**config.mk**
```make
export PLATFORM = ihp-sg13g2
export DESIGN_NAME = stmn_frame_assembler
export DESIGN_NICKNAME = d
export VERILOG_FILES = /design/src/rtl/stmn_frame_assembler_pkg.sv /design/src/rtl/stmn_frame_assembler_oh_gen.sv /design/src/rtl/stmn_frame_assembler.sv
export SDC_FILE = /design/constraint.sdc
export NUM_CORES = 1
export LEC_CHECK = 0
export ABC_AREA = 1
export BUFFER_PORTS_ARGS = -buffer_cell sg13g2_buf_2
export CAP_MARGIN = 10
export CORE_ASPECT_RATIO = 0.7
export CORE_MARGIN = 20
export CORE_UTILIZATION = 60
export DETAILED_ROUTE_END_ITERATION = 10
export HOLD_SLACK_MARGIN = 0.03
export PLACE_DENSITY = 0.87
export SYNTH_ARGS = -nofsm -noshare
export SYNTH_HDL_FRONTEND = slang
export SYNTH_SLANG_ARGS = --single-unit
```
**constraint.sdc**
```tcl
create_clock -name clk -period 2.3 [get_ports clk]
set_input_delay 0.115 -clock clk [delete_from_list [all_inputs] [get_ports clk]]
set_output_delay 0.115 -clock clk [all_outputs]
set_load 0.02 [all_outputs]
```
**src/rtl/stmn_frame_assembler_pkg.sv**
```systemverilog
// Shared constants and types for the STM-N frame assembler: frame geometry,
// fixed overhead byte values, the J0 section trace and the frame position type.
package stmn_frame_assembler_pkg;

    localparam int STM1_LENGTH = 270;
    localparam int STM1_WIDTH  = 9;
    localparam int SOH_COLS    = 9;

    localparam int TRACE_MAX = 16;
    localparam int POS_COL_W = 13;  // wide enough for 270*16 columns

    localparam logic [7:0] A1_BYTE = 8'hF6;
    localparam logic [7:0] A2_BYTE = 8'h28;
    localparam logic [7:0] Z0_BYTE = 8'hCC;
    localparam logic [7:0] CI_H1   = 8'h9B;
    localparam logic [7:0] CI_H2   = 8'hFF;

    // "PARAM N " stored twice so any trace index up to TRACE_MAX-1 is valid.
    localparam logic [0:TRACE_MAX-1][7:0] J0_TRACE = {
        8'h50, 8'h41, 8'h52, 8'h41, 8'h4D, 8'h20, 8'h4E, 8'h20,
        8'h50, 8'h41, 8'h52, 8'h41, 8'h4D, 8'h20, 8'h4E, 8'h20
    };

    typedef struct packed {
        logic [3:0]           row;
        logic [POS_COL_W-1:0] col;
    } stm_pos_t;

    typedef enum logic {
        ST_IDLE = 1'b0,
        ST_RUN  = 1'b1
    } fsm_state_t;

    // H1 carries the new-data-flag pattern, the SS bits and the pointer MSBs.
    function automatic logic [7:0] h1_byte(input logic [9:0] ptr);
        return {4'b0110, 2'b10, ptr[9:8]};
    endfunction

endpackage

```
**src/rtl/stmn_frame_assembler_oh_gen.sv**
```systemverilog
// Combinational overhead generator: maps a frame position and J0 trace index
// to the section/pointer overhead byte and flags whether the column is overhead.
module stmn_oh_gen
    import stmn_frame_assembler_pkg::*;
#(
    parameter int STM_N     = 1,
    parameter int PTR_VALUE = 0
) (
    input  stm_pos_t   i_pos,
    input  logic [3:0] i_j0_idx,
    output logic [7:0] o_byte,
    output logic       o_is_overhead
);

    localparam logic [9:0] PTR_BITS = 10'(PTR_VALUE);
    localparam logic [7:0] H1_VAL   = h1_byte(PTR_BITS);
    localparam logic [7:0] H2_VAL   = PTR_BITS[7:0];

    localparam logic [POS_COL_W-1:0] C_N  = POS_COL_W'(STM_N);
    localparam logic [POS_COL_W-1:0] C_3N = POS_COL_W'(3 * STM_N);
    localparam logic [POS_COL_W-1:0] C_4N = POS_COL_W'(4 * STM_N);
    localparam logic [POS_COL_W-1:0] C_6N = POS_COL_W'(6 * STM_N);
    localparam logic [POS_COL_W-1:0] C_7N = POS_COL_W'(7 * STM_N);
    localparam logic [POS_COL_W-1:0] C_9N = POS_COL_W'(SOH_COLS * STM_N);

    logic [7:0] w_byte;

    always_comb begin
        w_byte = 8'h00;
        if (i_pos.row == 4'd0) begin
            if (i_pos.col < C_3N) begin
                w_byte = A1_BYTE;
            end else if (i_pos.col < C_6N) begin
                w_byte = A2_BYTE;
            end else if (i_pos.col == C_6N) begin
                w_byte = J0_TRACE[i_j0_idx];
            end else if (i_pos.col < C_7N) begin
                w_byte = Z0_BYTE;
            end
        end else if (i_pos.row == 4'd3) begin
            // AU-4 pointer row; H3 columns fall through to zero.
            if (i_pos.col < C_N) begin
                w_byte = H1_VAL;
            end else if (i_pos.col < C_3N) begin
                w_byte = CI_H1;
            end else if (i_pos.col < C_4N) begin
                w_byte = H2_VAL;
            end else if (i_pos.col < C_6N) begin
                w_byte = CI_H2;
            end
        end
    end

    assign o_byte        = w_byte;
    assign o_is_overhead = (i_pos.col < C_9N);

endmodule

```
**src/rtl/stmn_frame_assembler.sv**
```systemverilog
// Byte-serial STM-N frame assembler: walks row/col over a 9 x 270N frame,
// emitting generated overhead or upstream VC-4 payload through one output register.
module stmn_frame_assembler
    import stmn_frame_assembler_pkg::*;
#(
    parameter int STM_N     = 1,
    parameter int PTR_VALUE = 0,
    parameter int TRACE_LEN = 8
) (
    input  logic        clk,
    input  logic        rst,
    input  logic        enable,
    input  logic [7:0]  in_data,
    input  logic        in_valid,
    output logic        in_ready,
    output logic [7:0]  out_data,
    output logic        out_valid,
    input  logic        out_ready,
    output logic        out_sof,
    output logic [15:0] frame_cnt
);

    localparam int COLS  = STM1_LENGTH * STM_N;
    localparam int COL_W = $clog2(COLS);

    localparam logic [COL_W-1:0] LAST_COL = COL_W'(COLS - 1);
    localparam logic [3:0]       LAST_ROW = 4'(STM1_WIDTH - 1);
    localparam logic [3:0]       LAST_J0  = 4'(TRACE_LEN - 1);

    fsm_state_t       r_state;
    logic [3:0]       r_row;
    logic [COL_W-1:0] r_col;
    logic [3:0]       r_j0_idx;
    logic [7:0]       r_out_data;
    logic             r_out_valid;
    logic             r_out_sof;
    logic [15:0]      r_frame_cnt;

    stm_pos_t   w_pos;
    logic [7:0] w_oh_byte;
    logic       w_is_oh;
    logic       w_run;
    logic       w_slot_free;
    logic       w_load;
    logic       w_last;
    logic       w_first;

    assign w_pos = '{row: r_row, col: POS_COL_W'(r_col)};

    stmn_oh_gen #(
        .STM_N     (STM_N),
        .PTR_VALUE (PTR_VALUE)
    ) u_oh_gen (
        .i_pos         (w_pos),
        .i_j0_idx      (r_j0_idx),
        .o_byte        (w_oh_byte),
        .o_is_overhead (w_is_oh)
    );

    assign w_run       = (r_state == ST_RUN);
    assign w_slot_free = !r_out_valid || out_ready;
    // Overhead never waits for upstream; payload columns need a valid byte.
    assign w_load      = w_run && w_slot_free && (w_is_oh || in_valid);
    assign w_last      = (r_row == LAST_ROW) && (r_col == LAST_COL);
    assign w_first     = (r_row == 4'd0) && (r_col == '0);

    assign in_ready = w_run && !w_is_oh && w_slot_free;

    always_ff @(posedge clk or posedge rst) begin
        if (rst) begin
            r_state     <= ST_IDLE;
            r_row       <= 4'd0;
            r_col       <= '0;
            r_j0_idx    <= 4'd0;
            r_out_data  <= 8'h00;
            r_out_valid <= 1'b0;
            r_out_sof   <= 1'b0;
            r_frame_cnt <= 16'd0;
        end else begin
            case (r_state)
                ST_IDLE: begin
                    if (enable) begin
                        r_state <= ST_RUN;
                    end
                end
                ST_RUN: begin
                    // enable only matters once the final byte of a frame goes out.
                    if (w_load && w_last && !enable) begin
                        r_state <= ST_IDLE;
                    end
                end
            endcase

            if (w_load) begin
                r_out_data  <= w_is_oh ? w_oh_byte : in_data;
                r_out_valid <= 1'b1;
                r_out_sof   <= w_first;
                if (w_last) begin
                    r_row       <= 4'd0;
                    r_col       <= '0;
                    r_frame_cnt <= r_frame_cnt + 16'd1;
                    r_j0_idx    <= (r_j0_idx == LAST_J0) ? 4'd0 : r_j0_idx + 4'd1;
                end else if (r_col == LAST_COL) begin
                    r_col <= '0;
                    r_row <= r_row + 4'd1;
                end else begin
                    r_col <= r_col + COL_W'(1);
                end
            end else if (out_ready) begin
                r_out_valid <= 1'b0;
                r_out_sof   <= 1'b0;
            end
        end
    end

    assign out_data  = r_out_data;
    assign out_valid = r_out_valid;
    assign out_sof   = r_out_sof;
    assign frame_cnt = r_frame_cnt;

endmodule
```
Word level (Yosys, flattened, before mapping)
Memories as Yosys holds them, arrays and structs flattened.
Index checks and enable logic that the tools add are counted.

cells by class
  add/sub/neg operators = 4
  $lt $le $gt $ge = 7
  eq/ne operators = 5
  mux-type cells = 24
  bitwise gates (word level) = 2
  reduce and logical (&&, ||, !) cells = 19

operators by type and width
  cell                                                                    number
  8-bit two-way mux                                                       13
  9-bit by 3-bit < comparator with 1-bit output (second input constant)   3
  9-bit two-way mux                                                       2
  16-bit by 1-bit adder with 16-bit output (second input constant)        1
  4-bit two-way mux                                                       3
  9-bit by 1-bit adder with 9-bit output (second input constant)          1
  9-bit by 3-bit equality test with 1-bit output (second input constant)  1
  9-bit equality test (second input constant)                             1
  9-bit logical NOT                                                       1
  9-bit by 1-bit < comparator with 1-bit output (second input constant)   1
  9-bit by 2-bit < comparator with 1-bit output (second input constant)   1
  9-bit by 4-bit < comparator with 1-bit output (second input constant)   1
  4-bit by 1-bit adder with 4-bit output (second input constant)          2
  1-bit logical AND                                                       8
  5-bit greater-or-equal comparator (second input constant)               1
  1-bit two-way mux                                                       5
  4-bit NOT with 5-bit output                                             1
  4-bit by 2-bit equality test with 1-bit output (second input constant)  1
  4-bit by 3-bit equality test with 1-bit output (second input constant)  1
  4-bit equality test (second input constant)                             1
  4-bit logical NOT                                                       1
  2-bit AND reduction                                                     2
  2-bit nonzero test                                                      2
  1-bit logical NOT                                                       3
  3 further kinds                                                         4

word-level totals
  register bits after elaboration = 44
  ROM bits = 128
  input port bits = 13
  output and inout port bits = 27
  logic and storage cells = 70
  memories = 1

memory list
  name              depth  width  read ports  clocked after Yosys merged registers in  write ports  line                               RTL
  (name not given)  16     8      1           0                                        0            stmn_frame_assembler_oh_gen.sv:36  w_byte = J0_TRACE[i_j0_idx];

Depth between registers and ports, before layout
Gate-level depths: netlist (run 1).

  word-level depth = 9
  depth in mapped cells = 12
  depth with buffers taken out = 12

Modules after synthesis
Synthesis (run 1) repeated with hierarchy kept, for this count alone.

second synthesis, totals
  cell total of the unflattened synthesis = 280
  area total of the unflattened synthesis = 4,265.7 sq um

by module, submodules not included
  module                times used  cells each  area an instance (sq um)
  stmn_frame_assembler  1           217         3,715.9
  stmn_oh_gen           1           63          549.8

Worst setup path before layout (run 1)
Ideal clock, no wire load.

  path type = reg-to-reg
  start point = reg r_frame_cnt[0], in the netlist frame_cnt[0]
  end point = reg r_frame_cnt[15], in the netlist frame_cnt[15]
  arrival = 1,190 ps
  slack = 989 ps
  cell stages (with the launch flop) = 10
  clock period less this slack = 1,311 ps
  cells stage by stage = dfrbpq_1 -> nand2_2 -> nor2_2 -> nand3_1 -> nor2b_1 -> nand3_1 -> nor3_2 -> nand4_1 -> nor3_1 -> nor2_1

between the ends
  cells in the longest elaborated chain, start to end = 1

RTL lines
  item                                      line                         RTL
  start: declaration                        stmn_frame_assembler.sv:37   logic [15:0] r_frame_cnt;
  start signal: assignment                  stmn_frame_assembler.sv:101  r_frame_cnt <= r_frame_cnt + 16'd1;
  16-bit by 1-bit adder with 16-bit output  stmn_frame_assembler.sv:101

Every way passes these cells.
A chain may end at the register's enable or synchronous reset.

Final worst setup path (run 1)
  start point = reg r_col[0]
  end point = reg r_j0_idx[2]

between the ends
  cells in the longest elaborated chain, start to end = 4
  elaborated cells between the ends (all ways) = 6
  classes of those cells = order compare (1); eq/ne (1); reduce/logical (4)

RTL lines
  item                                           line                               RTL
  start: declaration                             stmn_frame_assembler.sv:32         logic [COL_W-1:0] r_col;
  start signal: assignment                       stmn_frame_assembler.sv:107        r_col <= r_col + COL_W'(1);
  9-bit by 4-bit < comparator with 1-bit output  stmn_frame_assembler_oh_gen.sv:55  assign o_is_overhead = (i_pos.col < C_9N);
  1-bit logical OR                               stmn_frame_assembler.sv:63         assign w_load = w_run && w_slot_free && (w_is_oh || in_valid);
  1-bit logical AND                              stmn_frame_assembler.sv:63
  2-bit AND reduction (no source line) *         -
  end signal: assignment                         stmn_frame_assembler.sv:102        r_j0_idx <= (r_j0_idx == LAST_J0) ? 4'd0 : r_j0_idx + 4'd1;
  end: declaration                               stmn_frame_assembler.sv:33         logic [3:0] r_j0_idx;

Mark *: on every way between the ends. The rest lies on a longest branch, timed or not.

==> metrics.yaml, run 1 <==
synth_xor_area_share_pct: 8.206
ys_types: 25
setup_viol_count_final: 0
clock_path_buffers: 2
grt_max_degree: 9
overflow: 0
cts_tree: "done"
timing.setup.tns_ns: 0
grtUsagemetal3_pct: 12.44
power_mw: 1.901
internal-power_mw: 1.454
post-route-period-util_pct: 69.21
vdd_drop_max_v: 0.002521
critical_path_class: "flop to flop"
dieWidth_um: 136.3
fmax_ghz: 0.6282
use_metal2_pct: 15.61
relSlewSlack_pct: 85.03
syn-num-nets: 252
cts_sinks: 43
wl_per_cell_um: 22.66
cts-htree-levels: 3
path_clk_slew_ns: 0.05
layout_commonest_cell: "dfrbpq_1"
min_period_ns: 1.592
clockPowerShare_pct: 16.6
final_cell_mix: "dfrbpq_1 (43), inv_1 (40), buf_2 (39)"
hold_path_class: "input pin to flop"
endpoint_kind: "flop"
nets: 311
worstPathArrival_ns: 1.70
drv_slew: 0
synth_compound_area_share_pct: 7.686
route.final.wire_length_mm: 6.820
synthTopCellsByArea: "dfrbpq_1 (54%), nor2_1 (5.6%), inv_1 (4.9%)"
dr.pass1.iters: 4
gr-usage-all-layers_pct: 6.924
synth_top_area_cell: "dfrbpq_1"
drv_cap: 0
worstPathRequired_ns: 2.41
cp_cell_sequence: "inv_1 > nor2_1 > nand2_1 > nor3_1 > nand3_1 > buf_1 > inv_1 > nand2_1 > nor2_1 > xnor2_1"
core_area_um2: 6169
clock_skew_ns: 0.006110
syn_inst: 239
cts_buffers: 9
synth.avg_cell_area_um2: 16.28
insertion_delay_ns: 0.23
io_pins: 40
ant_nets: 0
startpoint_type: "flop"
via_count: 1720
drv_fanout: 0
taps: 0
grt_util_metal4_pct: 0
netlist_area_um2: 3892
grt_pass1_wl_mm: 10.95
tightestPinTransition_ns: 0.3754
die_y_um: 107.4
synth_comb_area_leader: "simple AND/OR/NAND/NOR gates"
seqPwrFrac_pct: 65.2
area_growth_pct: 14.87
synth_top_cell_area_share_pct: 54.13
synth-simple-area-share_pct: 24.15
grt_setup_unrepaired: "false"
dieArea_um2: 14630
synthMuxAreaShare_pct: 0
portBuffers: 39
layout-drive-gt1-share_pct: 21.59
hold_violations: 0
grt_pass1_vias: 1827
p_leak_nw: 129.2
crit_fanout: 7
root_buffer: "buf_4"
num_antenna_cells: 0
powerDensity_nw_per_um2: 425.3
ys_warn_count: 1
power.switching_mw: 0.4471
antenna_found_initial: 0
initial_utilization_pct: 63.09
switching_share_pct: 23.52
status: "finished, final reports clean"
p_comb_share_pct: 18.2
slowest_stage: "dfrbpq_1"
rows: 17
routed_via_density: 5.714
gr-max-usage-layer: "Metal2"
route.detailed.drc: 0
dp_hpwl_mm: 5.472
drt_iter0_drc: 84
fillers: 285
synth_seq_cells: 43
synth-seq-area-share_pct: 54.13
cpPeakStageDelay_ns: 0.27
gp_routability_congestion: 0.4784
[stage by stage]
stage	util, %	hold slack (ns)	std cells	area (um2)	setup slack [ns]
2_1_floorplan	-	0.2124	239	3892	0.9886
3_3_place_gp	69.65	0.2712	286	4297	0.8010
3_5_place_dp	69.65	0.2753	286	4297	0.7263
4_1_cts	72.21	0.03850	300	4454	0.7095
5_1_grt	72.47	0.1120	301	4471	0.5402
6_report	72.47	0.1066	301	4471	0.7081
[kinds of logic after synthesis]
group / after synthesis
XOR/XNOR: 22
AO/OA/AOI/OAI: 29
AND/OR/NAND/NOR: 106
flip-flops: 43
buffers and inverters: 39
[cell usage after synthesis]
cell       n
nor2b_1    9
nand2_1   20
and3_1     1
a21o_1     2
inv_1     35
xnor2_1   13
xor2_1     9
buf_4      1
nor4_1     6
nand2b_2   1
nor2_1    30
nor2b_2    1
nand3_1   11
buf_1      2
nor3_2     3
nor3_1    11
nand4_1    2
inv_2      1
dfrbpq_1  43
nor2_2     6
o21ai_1    4
a21oi_1   13
nand2_2    5
a221oi_1   3
a22oi_1    7
[per-layer routing]
layer	up-vias	wire length [um]
Metal1	933	-
Metal2	769	3491
Metal3	18	3216
Metal4	0	112
Metal5	-	0
[path summary, 6_finish.rpt]
| kind | start | end | slack [ns] | cells past startpoint |
|---|---|---|---|---|
| max | r_col[0]$_DFFE_PP0P_ | r_j0_idx[2]$_DFFE_PP0P_ | 0.71 | 10 |
| min | in_data[7] | out_data[7]$_DFFE_PP0P_ | 0.11 | 3 |
| max reg2reg | r_col[0]$_DFFE_PP0P_ | r_j0_idx[2]$_DFFE_PP0P_ | 0.71 | 10 |
| min reg2reg | r_j0_idx[1]$_DFFE_PP0P_ | r_j0_idx[1]$_DFFE_PP0P_ | 0.29 | 1 |
| max in group asynchronous | rst | out_data[0]$_DFFE_PP0P_ | 1.49 | 5 |
| min in group asynchronous | rst | frame_cnt[1]$_DFFE_PP0P_ | 0.18 | 2 |
[timing repair]
action | 4_1_cts | 5_1_grt
hold endpoints to repair | 0 | 1
gates resized for setup | 0 | 0
setup buffers | 0 | 0
hold buffers | 0 | 1
[worst max-delay path: cells and delay by family, from the launching register on]
family                 cells  cell delay (ns)
flip-flops                 1             0.27
AND/OR/NAND/NOR            6             0.66
XOR/XNOR                   1             0.10
buffers and inverters      3             0.44
[layout make-up]
| cell class | instances | area (um2) | share of cell area [%] |
|---|---|---|---|
| sequential | 43 | 2107 | 47.12 |
| multi-input combinational | 157 | 1559 | 34.86 |
| timing repair buffer | 51 | 450.0 | 10.06 |
| inverter | 36 | 197.8 | 4.424 |
| clock buffer | 9 | 130.6 | 2.922 |
| clock inverter | 5 | 27.22 | 0.6088 |
[flip-flops by register name, indices dropped and copies added (netlist names)]
name / count
frame_cnt: 16
out_data: 8
out_sof: 1
out_valid: 1
r_col: 9
r_j0_idx: 3
r_row: 4
r_state: 1
[power by group through the flow]
stage               Combinational, mW  Clock (mW)  Sequential, mW
floorplan                       0.194           0            1.27
global placement                0.339           0            1.24
detailed placement              0.343           0            1.25
CTS                             0.348       0.322            1.24
global route                    0.391       0.355            1.25
finish                          0.346       0.316            1.24
No activity file was read; power rests on OpenSTA's default activity.
==> inputs of run 2 (changes only) <==
- CORE_UTILIZATION: 60 -> 50
- PLACE_DENSITY: 0.87 -> 0.77
- clock period: 2.3 -> 1.4 ns (I/O delays scaled with it)
==> metrics.yaml, run 2 (synthesis gave the netlist of run 1 again) <==
layout_commonest_cell: "buf_2"
final_cell_mix: "buf_2 (42), inv_1 (38), dfrbpq_1 (37)"
startpoint_type: "flop"
io_pins: 40
cts_buffers: 9
taps: 0
route.final.wire_length_mm: 6.931
grt_setup_unrepaired: "true"
drt_iter0_drc: 81
cts_tree: "done"
largest_reg_flops: 16
vdd_drop_max_v: 0.008085
root_buffer: "buf_4"
p_leak_nw: 175.1
grt_max_degree: 9
slowest_stage: "nor4_1"
path_clk_slew_ns: 0.05
nets: 334
tightestPinTransition_ns: 0.3339
gr-usage-all-layers_pct: 5.838
core_area_um2: 7152
setup_viol_count_final: 0
crit_family: "simple AND/OR/NAND/NOR gates"
dp_hpwl_mm: 5.298
fin_ws_ns: 0.01905
rows: 18
die_y_um: 113.8
status: "finished, final reports clean"
dr_wl_metal4_um: 84
fmax_ghz: 0.7241
post-route-period-util_pct: 98.64
drv_slew: 0
cp_cell_sequence: "nor2_2 > nand2_2 > nor2_2 > nand2_2 > nand2b_2 > nand2_2 > buf_1 > buf_1 > nor4_1 > nor2_1 > nor2_1"
worstPathArrival_ns: 1.49
drv_cap: 0
cts_sinks: 43
cpPeakStageDelay_ns: 0.24
utilization_pct: 65.98
critical_path_class: "flop to flop"
crit_top_cell: "nand2_2"
timing.setup.tns_ns: 0
overflow: 0
crit_buf_inv: 2
via_count: 1808
grt_pass1_wl_mm: 10.83
wl_metal2_mm: 3.427
dr.pass1.iters: 4
area_growth_pct: 21.26
crit_fanout: 6
rr_startpoint: "r_col[5]$_DFFE_PP0P_"
portBuffers: 39
clock_skew_ns: 0.008310
clock_path_buffers: 2
r2r_end: "r_col[4]$_DFFE_PP0P_"
grt_pass1_vias: 1884
fillers: 366
routed_via_density: 5.580
antenna_found_initial: 0
cts-htree-levels: 3
route.detailed.drc: 0
dieWidth_um: 145.5
endpoint_kind: "flop"
worstPathRequired_ns: 1.51
hold_violations: 0
dieArea_um2: 16550
cp-endpoint: "r_col[4]$_DFFE_PP0P_"
insertion_delay_ns: 0.23
ant_nets: 0
layout-drive-gt1-share_pct: 26.54
cp_num_cells: 11
wl_per_cell_um: 21.39
whs_ns: 0.05705
num_antenna_cells: 0
hold_path_class: "input pin to flop"
ff2ff_setup_slack_ns: 0.02
dp_slack_ns: -0.03214
drv_fanout: 0
gp_routability_congestion: 0.5136
min_period_ns: 1.381
wl_metal3_mm: 3.383
crit_start: "r_col[5]$_DFFE_PP0P_"
initial_utilization_pct: 54.41
relSlewSlack_pct: 86.68
powerDensity_nw_per_um2: 680.6
rr_worst_depth: 11
[run 2: changes by cell type in the layout (fill, tap and decap cells not counted), sizes merged]
cell and delta:
buf +23
[run 2: worst min-delay path by stage]
stage                from                 endpoint  slack (ns)  depth (start not counted)
2_1_floorplan      enable        r_state$_DFF_PP0_        0.17                          1
3_3_place_gp       enable        r_state$_DFF_PP0_        0.24                          2
3_5_place_dp       enable        r_state$_DFF_PP0_        0.24                          2
4_1_cts         out_ready      out_sof$_DFFE_PP0P_        0.05                          4
5_1_grt        in_data[0]  out_data[0]$_DFFE_PP0P_        0.05                          3
6_report        out_ready      out_sof$_DFFE_PP0P_        0.06                          4
[run 2: what timing repair did]
item / in CTS / in global routing
setup endpoints to repair: 1 / 18
hold buffers: 1 / 0
pin swaps: 2 / 6
setup buffers: 2 / 12
resized for setup: 0 / 17
endpoints found under the hold margin: 1 / 0
[run 2: cell type report]
type | instances | area (um2) | area share, %
Clock buffer | 9 | 130.6 | 2.768
Clock inverter | 5 | 27.22 | 0.5767
Inverter | 36 | 201.4 | 4.268
Multi-Input combinational cell | 157 | 1598 | 33.87
Sequential cell | 43 | 2117 | 44.87
Timing Repair Buffer | 74 | 644.1 | 13.65
[run 2: per-layer routing]
metal / share of wire (%) / GRT usage (%) / up-vias
Metal5: 0.50 / 0 / -
Metal4: 1.2 / 0 / 2
Metal3: 49 / 10.11 / 12
Metal2: 49 / 13.75 / 816
Metal1: - / - / 978
[run 2: power breakdown]
group	switching (mW)	total, mW	internal [mW]
combinational	0.373	0.638	0.265
clock	0.272	0.518	0.247
sequential	0.119	2.06	1.94
total	0.763	3.21	2.45
[run 2: worst min-delay path, stage by stage]
cell     delay, ns
buf_2         0.05
inv_1         0.04
nand3_1       0.05
o21ai_1       0.04
[run 2: through the flow]
step / cells / total power [mW] / area [um2]
detailed placement: 295 / 2.637 / 4371
global placement: 295 / 2.632 / 4371
global route: 324 / 3.368 / 4719
CTS: 312 / 3.154 / 4560
floorplan: 239 / 2.412 / 3892
finish: 324 / 3.212 / 4719
==> inputs of run 3 (changes only) <==
- PLACE_DENSITY: 0.77 -> 0.8
==> metrics.yaml, run 3 (synthesis gave the netlist of run 1 again) <==
status: "finished, final reports clean"
route.detailed.drc: 0
worstPathArrival_ns: 1.44
die_y_um: 113.8
route.final.wire_length_mm: 7.382
cts_tree: "done"
power.switching_mw: 0.7637
path_clk_slew_ns: 0.05
rr_worst_depth: 11
seqPwrFrac_pct: 63.7
dr_wl_metal4_um: 275
fin_ws_ns: 0.05860
rows: 18
min_period_ns: 1.341
wl_metal2_mm: 3.593
drv_cap: 0
power_mw: 3.206
grt_pass1_wl_mm: 11.13
post-route-period-util_pct: 95.81
final_cell_mix: "buf_2 (42), inv_1 (40), dfrbpq_1 (31)"
clock_path_buffers: 2
antenna_found_initial: 0
wl_metal3_mm: 3.496
powerDensity_nw_per_um2: 675.3
dr.pass1.iters: 4
p_leak_nw: 175.6
tightestPinTransition_ns: 0.2280
ff2ff_setup_slack_ns: 0.06
largest_reg_flops: 16
crit_fanout: 5
io_pins: 40
setup_viol_count_final: 0
core_area_um2: 7152
dp_hpwl_mm: 5.395
taps: 0
r2r_end: "frame_cnt[6]$_DFFE_PP0P_"
cp-endpoint: "frame_cnt[6]$_DFFE_PP0P_"
insertion_delay_ns: 0.23
cts-htree-levels: 3
fillers: 360
nets: 335
gr-usage-all-layers_pct: 6.015
internal-power_mw: 2.442
gp_routability_congestion: 0.5233
startpoint_type: "flop"
overflow: 0
area_growth_pct: 22.00
endpoint_kind: "flop"
num_antenna_cells: 0
ant_nets: 0
worstPathRequired_ns: 1.50
rr_startpoint: "r_col[7]$_DFFE_PP0P_"
layout_commonest_cell: "buf_2"
dieWidth_um: 145.5
top_layer_used: "Metal5"
hold_path_class: "input pin to flop"
fmax_ghz: 0.7455
p_comb_share_pct: 19.9
clock_skew_ns: 0.008450
placed_cells: 296
crit_start: "r_col[7]$_DFFE_PP0P_"
routed_via_density: 5.723
wl_per_cell_um: 22.71
drv_fanout: 0
via_count: 1860
cts_sinks: 43
utilization_pct: 66.39
portBuffers: 39
clockPowerShare_pct: 16.4
switching_share_pct: 23.82
relSlewSlack_pct: 90.91
drv_slew: 0
critical_path_class: "flop to flop"
layout-drive-gt1-share_pct: 28.62
fin_cells: 325
grt_max_degree: 9
drt_iter0_drc: 137
initial_utilization_pct: 54.41
vdd_drop_max_v: 0.005063
hold_violations: 0
dp_slack_ns: -0.04850
cts_buffers: 9
root_buffer: "buf_4"
grt_pass1_vias: 1901
dieArea_um2: 16550
[run 3: through the flow]
step	hold slack [ns]	TNS [ns]	cell area, um2
finish	0.05679	0	4748
global route	0.04772	-0.08439	4748
detailed placement	0.2386	-0.04850	4373
floorplan	0.1674	0	3892
global placement	0.2365	0	4373
CTS	0.04878	0	4596
[run 3: per-layer routing]
metal   global-route usage (%)  vias up
Metal1                       -      987
Metal2                   13.55      824
Metal3                   10.86       46
Metal4                       0        3
Metal5                       0        -
[run 3: critical path, cell delays in order, from the launching register on]
cell and delay (ns):
dfrbpq_2 0.20, nor2_2 0.06, nand2_2 0.10, nor2_2 0.08, nand2_2 0.06, nand2b_2 0.04, nand3_1 0.08, buf_4 0.11
buf_1 0.09, buf_1 0.13, nor2_1 0.11, xor2_1 0.13
[run 3: power by group through the flow]
stage / clock network (mW) / logic [mW] / registers, mW
3_5_place_dp: 0 / 0.581 / 2.04
6_report: 0.525 / 0.637 / 2.04
3_3_place_gp: 0 / 0.578 / 2.04
2_1_floorplan: 0 / 0.319 / 2.09
4_1_cts: 0.541 / 0.589 / 2.02
5_1_grt: 0.586 / 0.706 / 2.06
[run 3: layout make-up]
class / count / area [um2] / share of cell area [%]
Multi-Input combinational cell: 157 / 1618 / 34.08
Clock buffer: 9 / 130.6 / 2.751
Clock inverter: 5 / 27.22 / 0.5732
Sequential cell: 43 / 2128 / 44.82
Inverter: 36 / 197.8 / 4.165
Timing Repair Buffer: 75 / 645.9 / 13.60
[run 3: how the worst min path moves through the flow]
stage	start	endpoint	slack, ns	cells past startpoint
2_1_floorplan	enable	r_state$_DFF_PP0_	0.17	1
3_3_place_gp	enable	r_state$_DFF_PP0_	0.24	2
3_5_place_dp	enable	r_state$_DFF_PP0_	0.24	2
4_1_cts	out_ready	out_sof$_DFFE_PP0P_	0.05	4
5_1_grt	out_ready	out_sof$_DFFE_PP0P_	0.05	4
6_report	out_ready	out_sof$_DFFE_PP0P_	0.06	4
[run 3: repair_timing]
action | 4_1_cts | 5_1_grt
pin swaps | 3 | 8
gates resized for setup | 1 | 24
endpoints found under the hold margin | 2 | 0
setup buffers | 3 | 10
hold buffers | 2 | 0
setup endpoints to repair | 2 | 16
